This run uses the IHP SG13G2 PDK with a modified .lib file. The gates' delay, capacitance and power values were changed, so the results differ from those of the original IHP SG13G2. The other PDK files (.lef, .gds, wire RC) are unchanged.

File: config.mk
export PLATFORM = ihp-sg13g2
export DESIGN_NAME = ps2_kbd_ctrl
export DESIGN_NICKNAME = d
export VERILOG_FILES = /design/src/rtl/ps2_kbd_pkg.sv /design/src/rtl/ps2_event_fifo.sv /design/src/rtl/ps2_kbd_ctrl.sv
export SDC_FILE = /design/constraint.sdc
export NUM_CORES = 1
export LEC_CHECK = 0
export BUFFER_PORTS_ARGS = -buffer_cell sg13g2_buf_4
export CORE_ASPECT_RATIO = 1.5
export CORE_UTILIZATION = 42
export DETAILED_ROUTE_END_ITERATION = 8
export HOLD_SLACK_MARGIN = 0.15
export LIB_FILES = /design/modified/sg13g2_stdcell_typ_1p20V_25C.lib
export SYNTH_ARGS = -nofsm -noshare
export SYNTH_HDL_FRONTEND = slang
export SYNTH_SLANG_ARGS = --single-unit
File: constraint.sdc
create_clock -name clk -period 5.35 [get_ports clk]
set_clock_uncertainty 0.05 [all_clocks]
set_input_delay 0 -clock clk [delete_from_list [all_inputs] [get_ports clk]]
set_output_delay 0 -clock clk [all_outputs]
set_load 0.1 [all_outputs]
File: src/rtl/ps2_kbd_pkg.sv
// Shared constants, parser state encoding and event packing for the PS/2 keyboard controller.
// Scan-code Set 2 prefix and device-response byte values live here.
package ps2_kbd_pkg;

    localparam logic [7:0] PS2_EXT     = 8'hE0;
    localparam logic [7:0] PS2_BRK     = 8'hF0;
    localparam logic [7:0] PS2_PAUSE   = 8'hE1;

    localparam logic [7:0] PS2_ACK     = 8'hFA;
    localparam logic [7:0] PS2_BAT_OK  = 8'hAA;
    localparam logic [7:0] PS2_ECHO    = 8'hEE;
    localparam logic [7:0] PS2_RESEND  = 8'hFE;
    localparam logic [7:0] PS2_BAT_ERR = 8'hFC;
    localparam logic [7:0] PS2_ERR_LO  = 8'h00;
    localparam logic [7:0] PS2_ERR_HI  = 8'hFF;

    localparam int         EV_W        = 10;
    // Pause is E1 followed by seven more bytes whose values carry no information.
    localparam logic [2:0] PAUSE_SKIP  = 3'd7;

    typedef enum logic [2:0] {
        ST_IDLE    = 3'd0,
        ST_EXT     = 3'd1,
        ST_BRK     = 3'd2,
        ST_EXT_BRK = 3'd3,
        ST_PAUSE   = 3'd4
    } kbd_state_t;

    typedef struct packed {
        logic       ext;
        logic       brk;
        logic [7:0] code;
    } kbd_event_t;

    function automatic logic is_response(input logic [7:0] b);
        logic r;
        case (b)
            PS2_ACK, PS2_BAT_OK, PS2_ECHO, PS2_RESEND,
            PS2_BAT_ERR, PS2_ERR_LO, PS2_ERR_HI: r = 1'b1;
            default:                              r = 1'b0;
        endcase
        return r;
    endfunction

    function automatic kbd_event_t pack_event(input logic ext, input logic brk,
                                              input logic [7:0] code);
        kbd_event_t ev;
        ev.ext  = ext;
        ev.brk  = brk;
        ev.code = code;
        return ev;
    endfunction

endpackage

File: src/rtl/ps2_event_fifo.sv
// Synchronous show-ahead FIFO: head entry is visible combinationally from registered storage.
// A push into a full FIFO is accepted only when a pop happens in the same cycle.
module ps2_event_fifo
    import ps2_kbd_pkg::*;
#(
    parameter int DEPTH = 4,
    parameter int WIDTH = EV_W
) (
    input  logic                     clk,
    input  logic                     reset,
    input  logic                     push,
    input  logic [WIDTH-1:0]         push_data,
    input  logic                     pop,
    output logic [WIDTH-1:0]         head,
    output logic [$clog2(DEPTH):0]   count,
    output logic                     full,
    output logic                     empty
);

    localparam int         PW      = $clog2(DEPTH);
    localparam logic [PW:0] DEPTH_C = (PW + 1)'(DEPTH);

    logic [WIDTH-1:0] mem_q [DEPTH];
    logic [WIDTH-1:0] mem_d [DEPTH];
    logic [PW-1:0]    wr_ptr_q, wr_ptr_d;
    logic [PW-1:0]    rd_ptr_q, rd_ptr_d;
    logic [PW:0]      count_q, count_d;
    logic             do_push_s, do_pop_s;

    assign full  = (count_q == DEPTH_C);
    assign empty = (count_q == (PW + 1)'(0));
    assign count = count_q;
    assign head  = mem_q[rd_ptr_q];

    // Next-state for storage, pointers and occupancy.
    always_comb begin
        mem_d     = mem_q;
        wr_ptr_d  = wr_ptr_q;
        rd_ptr_d  = rd_ptr_q;
        count_d   = count_q;
        do_pop_s  = pop && !empty;
        do_push_s = push && (!full || do_pop_s);

        if (do_push_s) begin
            mem_d[wr_ptr_q] = push_data;
            wr_ptr_d        = wr_ptr_q + PW'(1);
        end else begin
            wr_ptr_d = wr_ptr_q;
        end

        if (do_pop_s) begin
            rd_ptr_d = rd_ptr_q + PW'(1);
        end else begin
            rd_ptr_d = rd_ptr_q;
        end

        case ({do_push_s, do_pop_s})
            2'b10:   count_d = count_q + (PW + 1)'(1);
            2'b01:   count_d = count_q - (PW + 1)'(1);
            default: count_d = count_q;
        endcase
    end

    // FIFO state registers.
    always_ff @(posedge clk or posedge reset) begin
        if (reset) begin
            mem_q    <= '{default: '0};
            wr_ptr_q <= '0;
            rd_ptr_q <= '0;
            count_q  <= '0;
        end else begin
            mem_q    <= mem_d;
            wr_ptr_q <= wr_ptr_d;
            rd_ptr_q <= rd_ptr_d;
            count_q  <= count_d;
        end
    end

endmodule

File: src/rtl/ps2_kbd_ctrl.sv
// PS/2 keyboard controller: parses Set 2 byte sequences into single key events and
// buffers them in a show-ahead FIFO with valid/ready output.
module ps2_kbd_ctrl
    import ps2_kbd_pkg::*;
#(
    parameter int FIFO_DEPTH     = 4,
    parameter int TIMEOUT_CYCLES = 100000
) (
    input  logic                          clk,
    input  logic                          reset,
    input  logic [7:0]                    rx_data,
    input  logic                          rx_done,
    output logic                          rx_enable,
    output logic                          ev_valid,
    input  logic                          ev_ready,
    output logic [7:0]                    ev_code,
    output logic                          ev_extended,
    output logic                          ev_break,
    output logic [$clog2(FIFO_DEPTH):0]   ev_count,
    output logic                          overflow,
    input  logic                          overflow_clr,
    output logic                          drop_tick
);

    localparam int          TW       = $clog2(TIMEOUT_CYCLES + 1);
    localparam logic [TW-1:0] TMO_LAST = TW'(TIMEOUT_CYCLES - 1);

    kbd_state_t  state_q, state_d;
    logic [2:0]  skip_q, skip_d;
    logic [TW-1:0] tmo_q, tmo_d;
    logic        overflow_q, overflow_d;
    logic        drop_tick_q, drop_tick_d;

    kbd_state_t  fi_state_s;
    logic [2:0]  fi_skip_s;
    logic        fi_emit_s;

    logic        emit_s;
    kbd_event_t  ev_s;
    logic        drop_s;
    logic        push_s, pop_s;
    logic        full_s, empty_s;
    kbd_event_t  head_s;

    // Decision for a byte arriving as the first byte of a sequence (also used for resync).
    always_comb begin
        fi_state_s = ST_IDLE;
        fi_skip_s  = 3'd0;
        fi_emit_s  = 1'b0;
        if (rx_data == PS2_EXT) begin
            fi_state_s = ST_EXT;
        end else if (rx_data == PS2_BRK) begin
            fi_state_s = ST_BRK;
        end else if (rx_data == PS2_PAUSE) begin
            fi_state_s = ST_PAUSE;
            fi_skip_s  = PAUSE_SKIP;
        end else if (is_response(rx_data)) begin
            fi_emit_s = 1'b0;
        end else begin
            fi_emit_s = 1'b1;
        end
    end

    // Parser next-state, event emission and inter-byte timeout.
    always_comb begin
        state_d = state_q;
        skip_d  = skip_q;
        emit_s  = 1'b0;
        drop_s  = 1'b0;
        ev_s    = pack_event(1'b0, 1'b0, rx_data);

        if ((state_q == ST_IDLE) || rx_done) begin
            tmo_d = '0;
        end else begin
            tmo_d = tmo_q + TW'(1);
        end

        if (rx_done) begin
            case (state_q)
                ST_IDLE: begin
                    state_d = fi_state_s;
                    skip_d  = fi_skip_s;
                    emit_s  = fi_emit_s;
                end
                ST_EXT: begin
                    if (rx_data == PS2_BRK) begin
                        state_d = ST_EXT_BRK;
                    end else if (rx_data == PS2_EXT) begin
                        state_d = ST_EXT;
                    end else if (rx_data == PS2_PAUSE) begin
                        state_d = ST_PAUSE;
                        skip_d  = PAUSE_SKIP;
                        drop_s  = 1'b1;
                    end else begin
                        emit_s  = 1'b1;
                        ev_s    = pack_event(1'b1, 1'b0, rx_data);
                        state_d = ST_IDLE;
                    end
                end
                ST_BRK: begin
                    if ((rx_data == PS2_EXT) || (rx_data == PS2_PAUSE)) begin
                        drop_s  = 1'b1;
                        state_d = fi_state_s;
                        skip_d  = fi_skip_s;
                    end else if (rx_data == PS2_BRK) begin
                        state_d = ST_BRK;
                    end else begin
                        emit_s  = 1'b1;
                        ev_s    = pack_event(1'b0, 1'b1, rx_data);
                        state_d = ST_IDLE;
                    end
                end
                ST_EXT_BRK: begin
                    if ((rx_data == PS2_EXT) || (rx_data == PS2_PAUSE) ||
                        (rx_data == PS2_BRK)) begin
                        drop_s  = 1'b1;
                        state_d = fi_state_s;
                        skip_d  = fi_skip_s;
                    end else begin
                        emit_s  = 1'b1;
                        ev_s    = pack_event(1'b1, 1'b1, rx_data);
                        state_d = ST_IDLE;
                    end
                end
                ST_PAUSE: begin
                    if (skip_q == 3'd1) begin
                        emit_s  = 1'b1;
                        ev_s    = pack_event(1'b1, 1'b0, PS2_PAUSE);
                        state_d = ST_IDLE;
                        skip_d  = 3'd0;
                    end else begin
                        skip_d  = skip_q - 3'd1;
                    end
                end
                default: begin
                    state_d = ST_IDLE;
                    skip_d  = 3'd0;
                end
            endcase
        end else if ((state_q != ST_IDLE) && (tmo_q == TMO_LAST)) begin
            state_d = ST_IDLE;
            skip_d  = 3'd0;
            drop_s  = 1'b1;
        end else begin
            state_d = state_q;
        end
    end

    // FIFO handshake and sticky overflow; set wins over clear.
    always_comb begin
        pop_s  = ev_valid && ev_ready;
        push_s = emit_s && (!full_s || pop_s);
        if (emit_s && full_s && !pop_s) begin
            overflow_d = 1'b1;
        end else if (overflow_clr) begin
            overflow_d = 1'b0;
        end else begin
            overflow_d = overflow_q;
        end
        drop_tick_d = drop_s;
    end

    // Parser and status registers.
    always_ff @(posedge clk or posedge reset) begin
        if (reset) begin
            state_q     <= ST_IDLE;
            skip_q      <= 3'd0;
            tmo_q       <= '0;
            overflow_q  <= 1'b0;
            drop_tick_q <= 1'b0;
        end else begin
            state_q     <= state_d;
            skip_q      <= skip_d;
            tmo_q       <= tmo_d;
            overflow_q  <= overflow_d;
            drop_tick_q <= drop_tick_d;
        end
    end

    ps2_event_fifo #(
        .DEPTH (FIFO_DEPTH),
        .WIDTH (EV_W)
    ) u_fifo (
        .clk       (clk),
        .reset     (reset),
        .push      (push_s),
        .push_data (ev_s),
        .pop       (pop_s),
        .head      (head_s),
        .count     (ev_count),
        .full      (full_s),
        .empty     (empty_s)
    );

    // A sequence already under way keeps the receiver enabled even with a full FIFO.
    assign rx_enable   = !full_s || (state_q != ST_IDLE);
    assign ev_valid    = !empty_s;
    assign ev_code     = head_s.code;
    assign ev_extended = head_s.ext;
    assign ev_break    = head_s.brk;
    assign overflow    = overflow_q;
    assign drop_tick   = drop_tick_q;

endmodule
File: ihp-sg13g2_excerpts/config.mk
# Some lines of ihp-sg13g2/config.mk
# The design's config.mk overrides what is set with ?=.
export DONT_USE_CELLS += \
sg13g2_lgcp_1 \
sg13g2_sighold \
sg13g2_slgcp_1 \
sg13g2_dfrbp_2
export MIN_ROUTING_LAYER    ?= Metal2
export MAX_ROUTING_LAYER    ?= Metal5
File: ihp-sg13g2_excerpts/tech.lef
# Some lines of ihp-sg13g2/lef/sg13g2_tech.lef
LAYER Metal1
  TYPE ROUTING ;
  DIRECTION HORIZONTAL ;
  PITCH 0.42 ;
  WIDTH 0.16 ;
END Metal1
LAYER Metal2
  TYPE ROUTING ;
  DIRECTION VERTICAL ;
  PITCH 0.48 ;
  WIDTH 0.20 ;
END Metal2
LAYER Metal3
  TYPE ROUTING ;
  DIRECTION HORIZONTAL ;
  PITCH 0.42 ;
  WIDTH 0.20 ;
END Metal3
LAYER Metal4
  TYPE ROUTING ;
  DIRECTION VERTICAL ;
  PITCH 0.48 ;
  WIDTH 0.20 ;
END Metal4
LAYER Metal5
  TYPE ROUTING ;
  DIRECTION HORIZONTAL ;
  PITCH 0.42 ;
  WIDTH 0.20 ;
END Metal5
# Some lines of ihp-sg13g2/lef/sg13g2_stdcell.lef
SITE CoreSite
  CLASS CORE ;
  SIZE 0.48 BY 3.78 ;
END CoreSite
File: ihp-sg13g2_excerpts/setRC.tcl
# Some lines of ihp-sg13g2/setRC.tcl
# kohm/um and pF/um, for estimates until the routed wires are extracted.
set_layer_rc -layer Metal2 -resistance 2.53519E-03 -capacitance 1.69121E-04
set_layer_rc -layer Metal3 -resistance 1.54329E-03 -capacitance 1.82832E-04
set_layer_rc -layer Metal4 -resistance 6.31424E-04 -capacitance 1.66454E-04
set_layer_rc -layer Metal5 -resistance 6.84051E-04 -capacitance 8.57431E-05
set_wire_rc -signal -resistance 2.07259E-03 -capacitance 1.73072E-04
set_wire_rc -clock -resistance 2.48603E-03 -capacitance 1.44812E-04
File: ihp-sg13g2_excerpts/modified/cells.lib
/* modified .lib (not the original values) */
/* Excerpt of the modified library that the flow read. It holds, for a selection of cell families,
   the type with the most instances after synthesis of the first run. It also covers part of the
   worst setup path after layout of the first run. Delay tables are given for some arcs of that
   path, cut to the rows and columns near its slews and loads. Where several tables fit an arc's
   edges, the slowest sets its delay; tables that set no delay on this path are left out. The other
   tables are samples, cut to their first index points. Other cells, attributes and tables are
   omitted. */
/* /design/modified/sg13g2_stdcell_typ_1p20V_25C.lib (modified) */
library (sg13g2_stdcell_typ_1p20V_25C) {
  delay_model : table_lookup;
  capacitive_load_unit (1,pf);
  leakage_power_unit : "1pW";
  time_unit : "1ns";
  voltage_unit : "1V";
  input_threshold_pct_fall : 50;
  input_threshold_pct_rise : 50;
  nom_voltage : 1.2;
  output_threshold_pct_fall : 50;
  output_threshold_pct_rise : 50;
  slew_lower_threshold_pct_fall : 20;
  slew_lower_threshold_pct_rise : 20;
  slew_upper_threshold_pct_fall : 80;
  slew_upper_threshold_pct_rise : 80;
  power_lut_template (POWER_7x7ds1) {
    variable_1 : input_transition_time;
    variable_2 : total_output_net_capacitance;
  }
  lu_table_template (TIMING_DELAY_7x7ds1) {
    variable_1 : input_net_transition;
    variable_2 : total_output_net_capacitance;
  }
  power_lut_template (passive_POWER_7x1ds1) {
    variable_1 : input_transition_time;
  }
  cell (sg13g2_a21oi_1) {
    area : 9.072;
    cell_leakage_power : 233.533;
    pin (Y) {
      direction : "output";
      function : "!((A1*A2)+B1)";
      max_capacitance : 0.3;
    }
    pin (A1) {
      direction : "input";
      capacitance : 0.00352629;
    }
    pin (A2) {
      direction : "input";
      capacitance : 0.0035679;
    }
    pin (B1) {
      direction : "input";
      capacitance : 0.0033676;
    }
  }
  cell (sg13g2_a21oi_2) {
    area : 14.5152;
    pin (Y) {
      direction : "output";
      function : "!((A1*A2)+B1)";
      max_capacitance : 0.6;
      timing () {
        related_pin : "B1";
        timing_sense : negative_unate;
        timing_type : combinational;
        when : "(A1 * !A2)";
        cell_fall (TIMING_DELAY_7x7ds1) {
          index_1 ("0.0966, 0.174, 0.3294");
          index_2 ("0.001, 0.0468");
          values ( \
            "0.043014, 0.130787", \
            "0.0542754, 0.168276", \
            "0.0678873, 0.224347" \
          );
        }
      }
    }
    pin (A1) {
      direction : "input";
      capacitance : 0.00680126;
    }
    pin (A2) {
      direction : "input";
      capacitance : 0.00711393;
    }
    pin (B1) {
      direction : "input";
      capacitance : 0.00659893;
    }
  }
  cell (sg13g2_and2_1) {
    area : 9.072;
    cell_leakage_power : 328.888;
    pin (X) {
      direction : "output";
      function : "(A*B)";
      max_capacitance : 0.3;
      timing () {
        related_pin : "A";
        timing_sense : positive_unate;
        timing_type : combinational;
        cell_rise (TIMING_DELAY_7x7ds1) {
          index_1 ("0.0186, 0.0966, 0.174");
          index_2 ("0.001, 0.0234");
          values ( \
            "0.078231, 0.159397", \
            "0.116215, 0.198529", \
            "0.141141, 0.22443" \
          );
        }
      }
    }
    pin (A) {
      direction : "input";
      capacitance : 0.00272054;
    }
    pin (B) {
      direction : "input";
      capacitance : 0.00271365;
    }
  }
  cell (sg13g2_buf_1) {
    area : 7.2576;
    cell_leakage_power : 209.602;
    pin (X) {
      direction : "output";
      function : "A";
      max_capacitance : 0.3;
      timing () {
        related_pin : "A";
        timing_sense : positive_unate;
        timing_type : combinational;
        cell_rise (TIMING_DELAY_7x7ds1) {
          index_1 ("0.3294, 0.6408");
          index_2 ("0.0648, 0.108, 0.18");
          values ( \
            "0.346399, 0.477234, 0.695518", \
            "0.396364, 0.526713, 0.744858" \
          );
        }
      }
    }
    pin (A) {
      direction : "input";
      capacitance : 0.00221812;
    }
  }
  cell (sg13g2_dfrbpq_1) {
    area : 48.9888;
    cell_leakage_power : 1260.97;
    pin (Q) {
      direction : "output";
      function : "IQ";
      max_capacitance : 0.3;
      timing () {
        related_pin : "CLK";
        timing_sense : non_unate;
        timing_type : rising_edge;
        cell_fall (TIMING_DELAY_7x7ds1) {
          index_1 ("0.0186, 0.0966");
          index_2 ("0.039, 0.0648");
          values ( \
            "0.372908, 0.460314", \
            "0.430853, 0.518213" \
          );
        }
      }
    }
    pin (CLK) {
      direction : "input";
      capacitance : 0.00326822;
      internal_power () {
        rise_power (passive_POWER_7x1ds1) {
          index_1 ("0.0186, 0.0966, 0.174");
          values ( \
            "0.0149132, 0.0143917, 0.0144273" \
          );
        }
      }
    }
    pin (D) {
      direction : "input";
      capacitance : 0.00167515;
    }
    pin (RESET_B) {
      direction : "input";
      capacitance : 0.00600226;
    }
    ff (IQ,IQN) {
      clear : "RESET_B'";
      clocked_on : "CLK";
      next_state : "D";
    }
  }
  cell (sg13g2_inv_1) {
    area : 5.4432;
    cell_leakage_power : 89.4645;
    pin (Y) {
      direction : "output";
      function : "!(A)";
      max_capacitance : 0.3;
      timing () {
        related_pin : "A";
        timing_sense : negative_unate;
        timing_type : combinational;
        cell_rise (TIMING_DELAY_7x7ds1) {
          index_1 ("0.0186, 0.0966, 0.174");
          index_2 ("0.001, 0.0234, 0.039");
          values ( \
            "0.01748, 0.0721624, 0.108916", \
            "0.0338584, 0.108272, 0.146491", \
            "0.0420404, 0.136876, 0.179551" \
          );
        }
      }
    }
    pin (A) {
      direction : "input";
      capacitance : 0.0029248;
    }
  }
  cell (sg13g2_mux2_1) {
    area : 18.144;
    cell_leakage_power : 401.533;
    pin (X) {
      direction : "output";
      function : "(!S*A0)+(S*A1)";
      max_capacitance : 0.3;
      timing () {
        related_pin : "S";
        timing_sense : negative_unate;
        timing_type : combinational;
        when : "(A0 * !A1)";
        cell_fall (TIMING_DELAY_7x7ds1) {
          index_1 ("0.174, 0.3294, 0.6408");
          index_2 ("0.001, 0.0234");
          values ( \
            "0.172007, 0.230646", \
            "0.199166, 0.257889", \
            "0.238891, 0.297636" \
          );
        }
      }
      internal_power () {
        related_pin : "S";
        rise_power (POWER_7x7ds1) {
          index_1 ("0.0186, 0.0966, 0.174");
          index_2 ("0.001, 0.0234, 0.039");
          values ( \
            "0.0130705, 0.0136186, 0.0136582", \
            "0.012939, 0.0134593, 0.0135434", \
            "0.0128941, 0.0133124, 0.0134011" \
          );
        }
      }
    }
    pin (A0) {
      direction : "input";
      capacitance : 0.00294738;
    }
    pin (A1) {
      direction : "input";
      capacitance : 0.00305769;
    }
    pin (S) {
      direction : "input";
      capacitance : 0.00535333;
    }
  }
  cell (sg13g2_nand2_1) {
    area : 7.2576;
    cell_leakage_power : 132.43;
    pin (Y) {
      direction : "output";
      function : "!(A*B)";
      max_capacitance : 0.3;
    }
    pin (A) {
      direction : "input";
      capacitance : 0.00288593;
    }
    pin (B) {
      direction : "input";
      capacitance : 0.00297812;
    }
  }
  cell (sg13g2_nand4_1) {
    area : 10.8864;
    pin (Y) {
      direction : "output";
      function : "!(A*B*C*D)";
      max_capacitance : 0.3;
      timing () {
        related_pin : "B";
        timing_sense : negative_unate;
        timing_type : combinational;
        cell_fall (TIMING_DELAY_7x7ds1) {
          index_1 ("0.0966, 0.174, 0.3294");
          index_2 ("0.001, 0.0234");
          values ( \
            "0.106815, 0.309348", \
            "0.12709, 0.342755", \
            "0.156385, 0.403511" \
          );
        }
      }
    }
    pin (A) {
      direction : "input";
      capacitance : 0.00287103;
    }
    pin (B) {
      direction : "input";
      capacitance : 0.00301034;
    }
    pin (C) {
      direction : "input";
      capacitance : 0.00302907;
    }
    pin (D) {
      direction : "input";
      capacitance : 0.00299934;
    }
  }
  cell (sg13g2_nor2_1) {
    area : 7.2576;
    cell_leakage_power : 107.801;
    pin (Y) {
      direction : "output";
      function : "!(A+B)";
      max_capacitance : 0.3;
      internal_power () {
        related_pin : "B";
        rise_power (POWER_7x7ds1) {
          index_1 ("0.0186, 0.0966, 0.174");
          index_2 ("0.001, 0.0234, 0.039");
          values ( \
            "0.00403642, 0.00479139, 0.00479592", \
            "0.00388568, 0.00433368, 0.00439787", \
            "0.00416412, 0.00429371, 0.00432812" \
          );
        }
      }
    }
    pin (A) {
      direction : "input";
      capacitance : 0.00380085;
    }
    pin (B) {
      direction : "input";
      capacitance : 0.00364882;
    }
  }
  cell (sg13g2_nor3_1) {
    area : 9.072;
    pin (Y) {
      direction : "output";
      function : "!(A+B+C)";
      max_capacitance : 0.3;
      timing () {
        related_pin : "B";
        timing_sense : negative_unate;
        timing_type : combinational;
        cell_rise (TIMING_DELAY_7x7ds1) {
          index_1 ("0.0966, 0.174, 0.3294");
          index_2 ("0.001, 0.0234, 0.039");
          values ( \
            "0.149548, 0.463286, 0.67584", \
            "0.174256, 0.503956, 0.716636", \
            "0.206834, 0.5816, 0.799505" \
          );
        }
      }
    }
    pin (A) {
      direction : "input";
      capacitance : 0.00376372;
    }
    pin (B) {
      direction : "input";
      capacitance : 0.00377783;
    }
    pin (C) {
      direction : "input";
      capacitance : 0.00362345;
    }
  }
  cell (sg13g2_o21ai_1) {
    area : 9.072;
    cell_leakage_power : 211.489;
    pin (Y) {
      direction : "output";
      function : "!((A1+A2)*B1)";
      max_capacitance : 0.3;
      timing () {
        related_pin : "B1";
        timing_sense : negative_unate;
        timing_type : combinational;
        when : "(!A1 * A2)";
        cell_rise (TIMING_DELAY_7x7ds1) {
          index_1 ("0.174, 0.3294");
          index_2 ("0.001, 0.0234");
          values ( \
            "0.066263, 0.194457", \
            "0.0850725, 0.256071" \
          );
        }
      }
    }
    pin (A1) {
      direction : "input";
      capacitance : 0.00428187;
    }
    pin (A2) {
      direction : "input";
      capacitance : 0.00424256;
    }
    pin (B1) {
      direction : "input";
      capacitance : 0.00407623;
    }
  }
  cell (sg13g2_or2_1) {
    area : 9.072;
    cell_leakage_power : 292.982;
    pin (X) {
      direction : "output";
      function : "(A+B)";
      max_capacitance : 0.3;
      timing () {
        related_pin : "A";
        timing_sense : positive_unate;
        timing_type : combinational;
        cell_rise (TIMING_DELAY_7x7ds1) {
          index_1 ("0.0186, 0.0966");
          index_2 ("0.001, 0.0234, 0.039");
          values ( \
            "0.0924414, 0.200639, 0.271869", \
            "0.15339, 0.262446, 0.333763" \
          );
        }
      }
    }
    pin (A) {
      direction : "input";
      capacitance : 0.00328344;
    }
    pin (B) {
      direction : "input";
      capacitance : 0.00305517;
    }
  }
  cell (sg13g2_xor2_1) {
    area : 14.5152;
    cell_leakage_power : 487.917;
    pin (X) {
      direction : "output";
      function : "(A^B)";
      max_capacitance : 0.3;
      timing () {
        related_pin : "A";
        timing_sense : non_unate;
        timing_type : combinational;
        cell_rise (TIMING_DELAY_7x7ds1) {
          index_1 ("0.0186, 0.0966, 0.174");
          index_2 ("0.001, 0.0234, 0.039");
          values ( \
            "0.0869148, 0.282187, 0.415929", \
            "0.129263, 0.331175, 0.465352", \
            "0.155178, 0.372412, 0.507713" \
          );
        }
      }
    }
    pin (A) {
      direction : "input";
      capacitance : 0.00563036;
    }
    pin (B) {
      direction : "input";
      capacitance : 0.0050329;
    }
  }
}
The following results are with the modified .lib, not the original.
## Word level (Yosys, flattened, before mapping)

Cells that the tools add are included.

| word-level totals | value |
|---|---|
| logic and storage cells | 141 |
| register bits | 72 |

| cells by class | value |
|---|---|
| equality and inequality tests | 24 |
| mux-type cells | 67 |
| $lt $le $gt $ge | 3 |
| add/sub/neg operators | 6 |
| reduce and logical (&&, ||, !) cells | 27 |
| bitwise operators | 2 |

Operators by type and width:

| kind | number |
|---|---|
| 2-to-1 mux 10 bit | 9 |
| equality test 8 bit (second input constant) | 9 |
| 2-to-1 mux 3 bit | 20 |
| bitwise mux 40 bit | 1 |
| one-hot mux 10 bit (4 select lines) | 1 |
| one-hot mux 3 bit (5 select lines) | 2 |
| 2-to-1 mux 1 bit | 25 |
| binary-select mux 10 bit (select 2 bit) | 1 |
| demux 10 bit (select 2 bit) | 1 |
| 2-to-1 mux 9 bit | 2 |
| inequality test 3 bit (second input constant) | 6 |
| adder 17 x 1 -> 17 bit (second input constant) | 1 |
| equality test 17 bit (second input constant) | 1 |
| 2-to-1 mux 17 bit | 1 |
| logical AND 1 bit | 8 |
| zero test 8 bit | 1 |
| OR reduction 7 bit | 1 |
| equality test 3 x 1 -> 1 bit (second input constant) | 2 |
| equality test 3 x 2 -> 1 bit (second input constant) | 2 |
| equality test 3 bit (second input constant) | 2 |
| greater-or-equal comparator 3 bit (second input constant) | 2 |
| zero test 3 bit | 2 |
| logical OR 1 bit | 6 |
| NOT 2 -> 3 bit | 2 |
| 15 further kinds | 21 |

## Logic depth before layout (Yosys ltp)

Gate-level depths: netlist of the first run.

| depth | value |
|---|---|
| word-level depth | 16 |
| mapped depth | 9 |
| depth with buffers taken out | 6 |

## By module

A second synthesis of the first run with hierarchy kept.

| unflattened totals | value |
|---|---|
| cells, all modules | 348 |
| area total of the unflattened synthesis | 6838.4 µm² |

Modules (own cells, without submodules):

| module | times used | cells each | seq. area each (µm²) | area each (µm²) |
|---|---|---|---|---|
| ps2_event_fifo | 1 | 146 | 2302.5 | 3957.2 |
| ps2_kbd_ctrl | 1 | 202 | 1224.7 | 2881.2 |

## Least setup slack after synthesis of the first run

No wires, ideal clock.

| timing path | value |
|---|---|
| kind | flip-flop to flip-flop |
| start | reg u_fifo.count_q[0], in the netlist u_fifo.count[0] |
| end | reg u_fifo.mem_q[10] (netlist name) |
| slack | 2878 ps |
| data required time | 5111 ps |
| data arrival time | 2233 ps |
| cell stages (with the launch flop) | 7 |
| path buffers | 0 |
| cell sequence | dfrbpq_1 > nor2_1 > and2_1 > nand2_1 > inv_1 > nor4_2 > mux2_1 |

| between the ends | value |
|---|---|
| longest elaborated chain between the ends | 6 |
| elaborated cells between the ends (all ways) | 10 |

Ends and longest elaborated chain:

| item | line | source |
|---|---|---|
| start: declaration | ps2_event_fifo.sv:27 | `logic [PW:0] count_q, count_d;` |
| start signal: assignment | ps2_event_fifo.sv:75 | `count_q <= count_d;` |
| zero test 3 bit | ps2_event_fifo.sv:31 | `assign empty = (count_q == (PW + 1)'(0));` |
| zero test 1 bit | ps2_event_fifo.sv:41, ps2_kbd_ctrl.sv:197 |  |
| logical AND 1 bit | ps2_kbd_ctrl.sv:151 | `pop_s = ev_valid && ev_ready;` |
| logical OR 1 bit or logical AND 1 bit (tied branches) | ps2_kbd_ctrl.sv:152, ps2_event_fifo.sv:41 |  |
| logical AND 1 bit or logical OR 1 bit (tied branches) | ps2_kbd_ctrl.sv:152, ps2_event_fifo.sv:42 |  |
| logical AND 1 bit (*) | ps2_event_fifo.sv:42 | `do_push_s = push && (!full \|\| do_pop_s);` |
| end signal: assignment | ps2_event_fifo.sv:72 | `mem_q <= mem_d;` |
| end: declaration | ps2_event_fifo.sv:23 | `logic [WIDTH-1:0] mem_q [DEPTH];` |

Every way passes the cells marked *; elsewhere a longest branch is shown, timed or not.
A chain may end at the register's enable or synchronous reset.

## Worst setup path after layout of the first run

| timing path | value |
|---|---|
| start | reg state_q[0] |
| end | reg u_fifo.mem_q[27] (netlist name) |

| between the ends | value |
|---|---|
| longest elaborated chain between the ends | 5 |
| elaborated cells between the ends (all ways) | 12 |

Ends and longest elaborated chain:

| item | line | source |
|---|---|---|
| start: declaration | ps2_kbd_ctrl.sv:28 | `kbd_state_t state_q, state_d;` |
| start signal: assignment | ps2_kbd_ctrl.sv:172 | `state_q <= state_d;` |
| equality test 3 bit, or another cell as far along | ps2_kbd_ctrl.sv:79 | `case (state_q)` |
| one-hot mux 1 bit (5 select lines) | ps2_kbd_ctrl.sv:79 |  |
| 2-to-1 mux 1 bit | ps2_kbd_ctrl.sv:78 | `if (rx_done) begin` |
| logical AND 1 bit | ps2_kbd_ctrl.sv:152 | `push_s = emit_s && (!full_s \|\| pop_s);` |
| logical AND 1 bit | ps2_event_fifo.sv:42 |  |

Several ways; a longest one is shown, not always the timed one.

## Use of the excerpt's cells after synthesis of the first run

Instances and area:

| cell | number | area (µm²) |
|---|---|---|
| dfrbpq_1 | 72 | 3527.2 |
| mux2_1 | 41 | 743.9 |
| nor2_1 | 34 | 246.8 |
| nand2_1 | 28 | 203.2 |
| o21ai_1 | 16 | 145.2 |
| inv_1 | 13 | 70.8 |
| and2_1 | 12 | 108.9 |
| a21oi_1 | 11 | 99.8 |
| xor2_1 | 10 | 145.2 |
| nor3_1 | 7 | 63.5 |
| nand4_1 | 6 | 65.3 |
| or2_1 | 6 | 54.4 |
| buf_1 | 6 | 43.5 |
| a21oi_2 | 1 | 14.5 |
| types not in the excerpt (22) | 82 | 1280.9 |
| all cells | 345 | 6813.0 |

## Slew, load and delay along the final worst setup path of the first run

Extracted parasitics: loads include the wires, and delays are computed at the effective capacitance, not at the whole load.

| launch | value |
|---|---|
| kind | flip-flop to flip-flop |
| clock arrival at the launching flip-flop | 0.3158 ns |

Arc by arc:

| cell | arc | transitions | wire delay to the input (ns) | input slew (ns) | load (pF) | arc delay (ns) | arrival at the output (ns) |
|---|---|---|---|---|---|---|---|
| dfrbpq_1 | CLK -> Q | rise -> fall | 0.0000 | 0.0306 | 0.0399 | 0.3841 | 0.6998 |
| nor2_2 | B -> Y | fall -> rise | 0.0011 | 0.1945 | 0.0352 | 0.3203 | 1.0212 |
| nand4_1 | B -> Y | rise -> fall | 0.0004 | 0.2792 | 0.0234 | 0.3834 | 1.4050 |
| o21ai_1 | B1 -> Y | fall -> rise | 0.0002 | 0.3270 | 0.0205 | 0.2328 | 1.6379 |
| a21oi_2 | B1 -> Y | rise -> fall | 0.0005 | 0.2455 | 0.0222 | 0.1222 | 1.7606 |
| nor3_1 | B -> Y | fall -> rise | 0.0002 | 0.1504 | 0.0198 | 0.4398 | 2.2005 |
| buf_1 | A -> X | rise -> rise | 0.0002 | 0.4399 | 0.0707 | 0.3808 | 2.5815 |
| mux2_1 | S -> X | rise -> fall | 0.0023 | 0.3187 | 0.0035 | 0.2038 | 2.7876 |

| end of the path | value |
|---|---|
| data arrival time | 2.7876 ns |
| data required time | 5.4423 ns |
| slack | 2.6547 ns |

The following results are with the modified .lib, not the original.
==> results.yml, run 1 <==
run_status:
  status: "complete, but fails checks"
  violations: "fanout limit"
logic_synthesis:
  synth.area.mux_share: 0.165
  synth-compound-area-share: 0.0602
  yosys.area_share.simple: 0.183
  synth-xor-area-share: 0.0405
  avgSynthCellArea_um2: 19.7
  synth_comb_area_leader: "simple AND/OR/NAND/NOR gates"
  synth.ff_latch_count: 72
  synthCells: 345
  yosysTopAreaCell: "dfrbpq_1"
  synth_area_leaders: "dfrbpq_1, mux2_1, mux4_1"
  netlist_area_um2: 6810
  ys.flop_type: "dfrbpq_1"
  synth_top_area_share: 0.518
  yosysSeqAreaShare: 0.518
  syn_nets: 358
  yosysWarnings: 1
  yosysUniqueCellTypes: 36
layout:
  syn2layout_area_growth_pct: 23.4
  stdcell_area_um2: 8410
  layout.nets: 436
  diodes: 0
  fin_util: 0.536
  drive_gt1_frac: 0.142
place:
  place_ws_ns: 2.67
  placement.io_buffers: 29
  dpl.hpwl_um: 8730
  gp_congestion: 0.463
  place_area_um2: 7260
worst_setup_path:
  startpoint: "state_q[0]"
  max_stage_delay_ns: 0.44
  r2r-start: "state_q[0]"
  arrival_ns: 2.79
  critPathRequiredTime_ns: 5.44
  slowest_stage: "nor3_1"
  worstPathCellList: "nor2_2 > nand4_1 > o21ai_1 > a21oi_2 > nor3_1 > buf_1 > mux2_1"
  crit_type: "flop to flop"
  end_kind: "flop"
  worst-path-max-fanout: 8
  cp-start-kind: "flop"
routing:
  first_pass_iters: 4
  wl_per_cell_um: 26.9
  vias: 2792
  wl_um: 11600
  antenna_left: 0
  avgViaCountPerCell: 6.51
  drc: 0
  drt-initial-drc-count: 213
clock_tree:
  cts_tree: "done"
  cts_sinks: 72
  numCtsBuffers: 17
  cts_setup_buffers: 0
  clkSlewWorstSetupHoldPaths_ns: 0.03
  clk_path_buf_depth: 2
  clk_latency_ns: 0.32
  htreeDepth: 4
  ctsRootBufferMaster: "buf_8"
sta:
  report.final.slew_viol_count: 0
  hold_viol: 0
  rsz0062_at_grt: "no"
  fmax_mhz: 371
  timing.final.ws_setup_ns: 2.65
  fanout_violations: 1
  worst_pin_slew_ns: 0.515
  maxSlewHeadroom: 0.795
  finalSetupViolCount: 0
  final.min_clock_period_ns: 2.70
  finalSetupTns_ns: 0
  fin_crit_sh: 0.504
global_route:
  grt-ovfl-total: 0
  grt_pass1_wl_um: 18800
  grt_start_max_net_pins: 17
  grt_use_metal2: 0.176
  metal4_usage: 0.00175
  first_global_vias: 2856
  grtUsagemetal3: 0.0885
  antenna_found_initial: 0
  top_usage_layer: "Metal2"
  grt_usage: 0.0638
power:
  power.density_nw_per_um2: 332
  p_leak_nw: 806
  vdd_drop_max_mv: 6.68
die:
  die_y_um: 191
  dieArea_um2: 26500
  start_util: 0.435
  taps: 0
  num_rows: 40
  ios: 30
  die_x_um: 139
  coreArea_um2: 15700
min_path:
  min_from: "rx_data[4]"
  hold_class: "primary input to flop"
flow_run:
  maxCapViolations: 0
==> cell families after synthesis <==
logic type / Yosys count
muxes: 51
DFF: 72
AOI/OAI and AO/OA: 39
and+or+nand+nor: 138
buffers and inverters: 26
xor gates and xnor gates: 19
==> final timing paths <==
kind	end	slack, ns	depth (start not counted)
setup / recovery	u_fifo.mem_q[27]	2.65	7
max in group asynchronous	state_q[2]	3.61	7
setup reg to reg	u_fifo.mem_q[27]	2.65	7
min in group asynchronous	u_fifo.rd_ptr_q[0]	0.41	3
hold / removal	state_q[0]	0.27	3
hold reg to reg	u_fifo.mem_q[31]	0.37	1
==> layer usage <==
metal | part of all wire | wire length, µm | vias up
Metal1 | - | - | 1453
Metal2 | 0.57 | 6590 | 1275
Metal3 | 0.39 | 4540 | 64
Metal4 | 0.037 | 431 | 0
Metal5 | 0 | 0 | -
==> worst max-delay path: cells and delay by family (launching register included) <==
family                 cells  cell delay (ns)
DFF                        1             0.38
buffers and inverters      1             0.38
muxes                      1             0.20
and+or+nand+nor            3             1.14
AOI/OAI and AO/OA          2             0.35
==> placed cells by master, fill, tap and decap left out, drive strengths merged <==
master / synthesis / layout
xnor2: 9 / 9
nand3b: 1 / 1
or2: 6 / 6
inv: 13 / 13
or4: 1 / 1
nand4: 6 / 6
and4: 3 / 3
a22oi: 1 / 1
nand2: 28 / 28
o21ai: 16 / 16
mux4: 10 / 10
dfrbpq: 72 / 72
nor2b: 1 / 1
and3: 4 / 4
a21o: 3 / 3
nor2: 35 / 35
nand2b: 13 / 13
a221oi: 7 / 7
or3: 1 / 1
a21oi: 12 / 12
nor3: 9 / 9
nor4: 8 / 8
nand3: 10 / 10
and2: 12 / 12
buf: 12 / 80
xor2: 10 / 10
dlygate4sd3: 0 / 17
mux2: 41 / 41
==> state kept, by name (all words and copies together) (netlist names) <==
register and count:
u_fifo.mem_q 40, tmo_q 17, skip_q 3, state_q 3, u_fifo.count 3, u_fifo.rd_ptr_q 2
u_fifo.wr_ptr_q 2, drop_tick 1, overflow 1
==> layout make-up <==
cell class / count / area (µm²)
clock buffer: 25 / 865
fill: 813 / 7270
inverter: 13 / 70.8
multi-input combinational: 247 / 3060
sequential: 72 / 3530
timing repair buffer: 72 / 887
==> power by group <==
group	total, mW	switching, mW	internal (mW)
Sequential	1.33	0.0729	1.26
Clock	0.703	0.196	0.506
Combinational	0.762	0.394	0.368
==> repair_timing <==
item / CTS / global route
resized for setup: 0 / 0
hold buffers: 17 / 0
hold endpoints to repair: 41 / 0
==> metrics by stage <==
| stage | total power, mW | hold WS [ns] | std cells |
|---|---|---|---|
| after floorplan | 1.94 | 0.111 | 345 |
| final | 2.79 | 0.272 | 429 |
| after global placement | 2.10 | 0.187 | 387 |
| after global routing | 2.88 | 0.291 | 429 |
| after detailed placement | 2.10 | 0.187 | 387 |
| after CTS | 2.81 | 0.252 | 429 |
==> cells in the mapped netlist (2+ instances only) <==
cell,n
mux2_1,41
nand3_1,10
buf_8,2
nor4_2,2
inv_1,13
or2_1,6
a221oi_1,7
buf_4,3
nor3_2,2
a21o_1,3
o21ai_1,16
dfrbpq_1,72
nor2_1,34
mux4_1,10
and2_1,12
buf_1,6
xor2_1,10
a21oi_1,11
nor4_1,6
nand2_1,28
nor3_1,7
nand2b_1,13
nand4_1,6
and3_1,3
and4_1,3
xnor2_1,9
(Power assumes the default switching activity.)
==> run 2: changes to the inputs <==
==> constraint.sdc (replaced) <==
create_clock -name clk -period 2.5 [get_ports clk]
set_clock_uncertainty 0.05 [all_clocks]
set_input_delay 0 -clock clk [delete_from_list [all_inputs] [get_ports clk]]
set_output_delay 0 -clock clk [all_outputs]
set_load 0.1 [all_outputs]
The following results are with the modified .lib, not the original.
==> results.yml, run 2 (synthesis gave the netlist of run 1 again) <==
layout:
  nFillCells: 848
  instances_no_fill: 435
  max_flop_register: "u_fifo.mem_q"
  syn2layout_area_growth_pct: 24.7
  layout.nets: 442
  layout_commonest_cell: "dfrbpq_1"
  largestRegisters: "u_fifo.mem_q (40), tmo_q (17)"
  stdcell_area_um2: 8500
  most-common-layout-cells: "dfrbpq_1, mux2_1, buf_4, nor2_1, buf_1"
  drive_gt1_frac: 0.149
  fin_util: 0.542
  diodes: 0
  largest_reg_flops: 40
clock_tree:
  clk_path_buf_depth: 2
  clkSlewWorstSetupHoldPaths_ns: 0.03
  ctsRootBufferMaster: "buf_8"
  numCtsBuffers: 17
  cts_tree: "done"
  htreeDepth: 4
  cts_sinks: 72
  clk_latency_ns: 0.33
sta:
  finalSetupViolCount: 0
  finalSetupTns_ns: 0
  worst_pin_slew_ns: 0.498
  final.min_clock_period_ns: 2.33
  report.final.slew_viol_count: 0
  fmax_mhz: 429
  hold_viol: 0
  maxSlewHeadroom: 0.801
  fin_crit_sh: 0.933
  timing.final.ws_setup_ns: 0.167
  finalHoldWorstSlack_ns: 0.376
  fanout_violations: 1
  rsz0062_at_grt: "no"
worst_setup_path:
  startpoint: "state_q[0]"
  r2r-start: "state_q[0]"
  rrSetupSlack_ns: 0.17
  r2r-end: "state_q[0]"
  end_kind: "flop"
  crit_type: "flop to flop"
  ff2ff_path_depth: 7
  critPathRequiredTime_ns: 2.59
  arrival_ns: 2.42
  worst-path-max-fanout: 8
  cp-start-kind: "flop"
  endpoint: "state_q[0]"
routing:
  dr_wl_metal3_um: 4370
  drc: 0
  metal4_length_um: 362
  top_layer: "Metal4"
  first_pass_iters: 4
  drt-initial-drc-count: 156
  avgViaCountPerCell: 6.36
  wl_um: 11700
  vias: 2767
  wl_metal2_um: 6950
  wl_per_cell_um: 26.9
  antenna_left: 0
place:
  place_ws_ns: 0.242
  placed_cells: 393
  gp_congestion: 0.466
  place_area_um2: 7340
  dpl.hpwl_um: 8900
  placement.io_buffers: 29
flow_run:
  maxCapViolations: 0
power:
  p_leak_nw: 788
  power_mw: 6.01
  power.density_nw_per_um2: 707
  vdd_drop_max_mv: 9.39
min_path:
  hold_class: "flop to flop"
global_route:
  first_global_vias: 2896
  grt-ovfl-total: 0
  grt_start_max_net_pins: 17
  grt_usage: 0.0655
  antenna_found_initial: 0
  grt_pass1_wl_um: 19200
die:
  die_x_um: 139
  die_y_um: 191
  num_rows: 40
  coreArea_um2: 15700
  start_util: 0.435
  ios: 30
  taps: 0
  dieArea_um2: 26500
run_status:
  status: "complete, but fails checks"
  violations: "fanout limit"
[run 2: cell count changes in the layout (fill, tap and decap cells not counted), sizes merged]
cell,delta
buf,+6
[run 2: routing by layer]
layer	global-route usage	up-vias
Metal2	0.186	1238
Metal5	0	-
Metal1	-	1463
Metal3	0.0865	66
Metal4	0.00298	0
[run 2: critical path: stages, from the launching register on]
cell and delay (ns):
dfrbpq_1 0.43, nor3_2 0.16, or4_1 0.37, nor3_1 0.27, nor2_2 0.21, o21ai_1 0.14, o21ai_1 0.07, dlygate4sd3_1 0.43
[run 2: worst min-delay path by stage]
stage | slack, ns | cells after the start | to | start
after floorplan | 0.11 | 2 | overflow | overflow_clr
after global placement | 0.20 | 2 | state_q[0] | rx_data[4]
after detailed placement | 0.18 | 2 | state_q[0] | rx_data[4]
after CTS | 0.38 | 1 | u_fifo.mem_q[30] | u_fifo.mem_q[30]
after global routing | 0.39 | 1 | u_fifo.mem_q[31] | u_fifo.mem_q[31]
final | 0.38 | 1 | u_fifo.mem_q[2] | u_fifo.mem_q[2]
[run 2: cell type report]
class / count / area [µm²] / area share
sequential: 72 / 3530 / 0.415
multi-input combinational: 247 / 3070 / 0.361
timing repair buffer: 78 / 963 / 0.113
clock buffer: 25 / 865 / 0.102
inverter: 13 / 70.8 / 0.00833
[run 2: what timing repair did]
item	in CTS	in global routing
endpoints found under the setup margin	0	3
hold buffers	17	0
gates resized for setup	0	2
setup buffers	0	0
hold endpoints to repair	41	0
[run 2: where the power goes]
part           internal [mW]  total (mW)  switching [mW]
logic                  0.803        1.66           0.860
clock network           1.08        1.50           0.413
registers               2.69        2.84           0.155
==> run 3: changes to the inputs <==
--- a/config.mk
+++ b/config.mk
@@ -5,8 +5,10 @@
 export SDC_FILE = /design/constraint.sdc
 export NUM_CORES = 1
 export LEC_CHECK = 0
+export ABC_AREA = 1
 export BUFFER_PORTS_ARGS = -buffer_cell sg13g2_buf_4
 export CORE_ASPECT_RATIO = 1.5
+export CORE_MARGIN = 20
 export CORE_UTILIZATION = 42
 export DETAILED_ROUTE_END_ITERATION = 8
 export HOLD_SLACK_MARGIN = 0.15
The following results are with the modified .lib, not the original.
==> results.yml, run 3 <==
global_route:
  grt-ovfl-total: 0
  grt_usage: 0.0629
  antenna_found_initial: 0
  grt_start_max_net_pins: 17
  grt_pass1_wl_um: 19800
  first_global_vias: 3221
logic_synthesis:
  netlist_area_um2: 6730
  yosysTopAreaCell: "dfrbpq_1"
  yosys-top-cells-count: "nand2_1, inv_1, dfrbpq_1"
  yosysMostFrequentCell: "nand2_1"
  synth.ff_latch_count: 72
  synth_comb_area_leader: "simple AND/OR/NAND/NOR gates"
  yosysSeqAreaShare: 0.524
  avgSynthCellArea_um2: 14.1
  synth.area.mux_share: 0.0108
  synth_top_area_share: 0.524
  yosysWarnings: 1
  synth_area_leaders: "dfrbpq_1, nand2_1, inv_1"
  synth-xor-area-share: 0.00647
  ys.flop_type: "dfrbpq_1"
  synth-compound-area-share: 0.122
  synthCells: 476
  yosys.area_share.simple: 0.240
  syn_nets: 489
  yosysUniqueCellTypes: 20
worst_setup_path:
  crit_type: "flop to flop"
  rrSetupSlack_ns: 0.40
  worst-path-max-fanout: 8
  arrival_ns: 2.16
  critPathRequiredTime_ns: 2.56
  end_kind: "flop"
  r2r-start: "state_q[0]"
  r2r-end: "u_fifo.mem_q[37]"
  cp-start-kind: "flop"
  ff2ff_path_depth: 11
layout:
  nFillCells: 891
  seqCellArea_um2: 3530
  layout_commonest_cell: "nand2_1"
  syn2layout_area_growth_pct: 24.8
  max_flop_register: "u_fifo.mem_q"
  largest_reg_flops: 40
  drive_gt1_frac: 0.113
  largestRegisters: "u_fifo.mem_q (40), tmo_q (17)"
  diodes: 0
  instances_no_fill: 566
  layout.nets: 573
  most-common-layout-cells: "nand2_1, inv_1, dfrbpq_1, o21ai_1, nand3_1"
  multi_input_area_um2: 2550
die:
  die_x_um: 143
  taps: 0
  num_rows: 40
  ios: 30
  start_util: 0.433
  die_y_um: 195
  coreArea_um2: 15500
  dieArea_um2: 28000
sta:
  fanout_violations: 1
  fmax_mhz: 476
  worst_pin_slew_ns: 0.418
  report.final.slew_viol_count: 0
  final.min_clock_period_ns: 2.10
  finalSetupTns_ns: 0
  finalSetupViolCount: 0
  maxSlewHeadroom: 0.833
  fin_crit_sh: 0.840
  rsz0062_at_grt: "no"
  hold_viol: 0
place:
  placement.io_buffers: 29
  placed_cells: 526
  dpl.hpwl_um: 9410
  gp_congestion: 0.465
clock_tree:
  clkSlewWorstSetupHoldPaths_ns: 0.03
  ctsRootBufferMaster: "buf_8"
  clk_latency_ns: 0.32
  htreeDepth: 4
  clk_path_buf_depth: 2
  numCtsBuffers: 17
  cts_tree: "done"
  cts_setup_buffers: 0
  cts_sinks: 72
routing:
  avgViaCountPerCell: 5.78
  vias: 3269
  antenna_left: 0
  drc: 0
  drt-initial-drc-count: 163
  wl_um: 12100
  wl_per_cell_um: 21.3
  first_pass_iters: 4
run_status:
  status: "complete, but fails checks"
  violations: "fanout limit"
power:
  seqPwrFrac: 0.481
  power.density_nw_per_um2: 685
  p_comb_frac: 0.258
  intPower_mw: 4.17
  vdd_drop_max_mv: 8.10
  p_leak_nw: 769
  p_sw_frac: 0.275
  p_switching_mw: 1.58
  p_clk_frac: 0.261
flow_run:
  maxCapViolations: 0
min_path:
  hold_class: "primary input to async pin"
[run 3: area by class of cell]
class | count | share of cell area
timing repair buffer | 79 | 0.111
multi-input combinational | 295 | 0.304
sequential | 72 | 0.420
clock buffer | 25 | 0.103
inverter | 95 | 0.0624
[run 3: worst max-delay path, cell delays in order, from the launching register on]
cell,delay [ns]
dfrbpq_1,0.33
inv_1,0.07
nand2_1,0.07
inv_1,0.06
nand3_1,0.16
inv_1,0.09
nand2_1,0.14
a21oi_2,0.19
nand3_1,0.26
buf_4,0.18
buf_1,0.16
o21ai_1,0.13
[run 3: layer usage]
layer | vias up | wire, µm | global-route usage | part of all wire
Metal4 | 0 | 642 | 0.00145 | 0.053
Metal1 | 1754 | - | - | -
Metal2 | 1438 | 6800 | 0.168 | 0.56
Metal3 | 77 | 4630 | 0.0897 | 0.38
Metal5 | - | 0 | 0 | 0
[run 3: repair_timing]
item | in CTS | in global routing
hold buffers | 15 | 0
endpoints found under the hold margin | 55 | 0
resized for setup | 0 | 0
[run 3: worst max-delay path by stage]
stage,startpoint,end,depth (start not counted)
finish,state_q[0],u_fifo.mem_q[37],11
global route,state_q[0],u_fifo.mem_q[35],12
CTS,state_q[0],u_fifo.mem_q[37],11
floorplan,u_fifo.count[0],u_fifo.count[2],10
global placement,state_q[0],u_fifo.mem_q[36],12
detailed placement,state_q[0],u_fifo.mem_q[37],12
[run 3: cell families after synthesis]
logic type	after synthesis
buffers and inverters	109
multiplexers	4
AND/OR/NAND/NOR	201
flip-flops	72
XOR/XNOR	3
AO/OA/AOI/OAI	87
[run 3: through the flow]
step | cell area, µm² | worst slack, ns | hold slack [ns] | utilization | total power, mW
floorplan | 6730 | 0.307 | 0.0583 | - | 3.87
global placement | 7290 | 0.535 | 0.141 | 0.469 | 4.25
detailed placement | 7290 | 0.433 | 0.150 | 0.469 | 4.27
CTS | 8400 | 0.428 | 0.220 | 0.541 | 5.79
global route | 8400 | 0.175 | 0.243 | 0.541 | 5.96
finish | 8400 | 0.400 | 0.208 | 0.541 | 5.76
[run 3: power groups by stage]
stage / Sequential (mW) / Combinational [mW] / Clock [mW]
6_report: 2.77 / 1.48 / 1.50
5_1_grt: 2.80 / 1.59 / 1.57
4_1_cts: 2.77 / 1.50 / 1.52
3_5_place_dp: 2.79 / 1.48 / 0
3_3_place_gp: 2.79 / 1.46 / 0
2_1_floorplan: 2.85 / 1.02 / 0
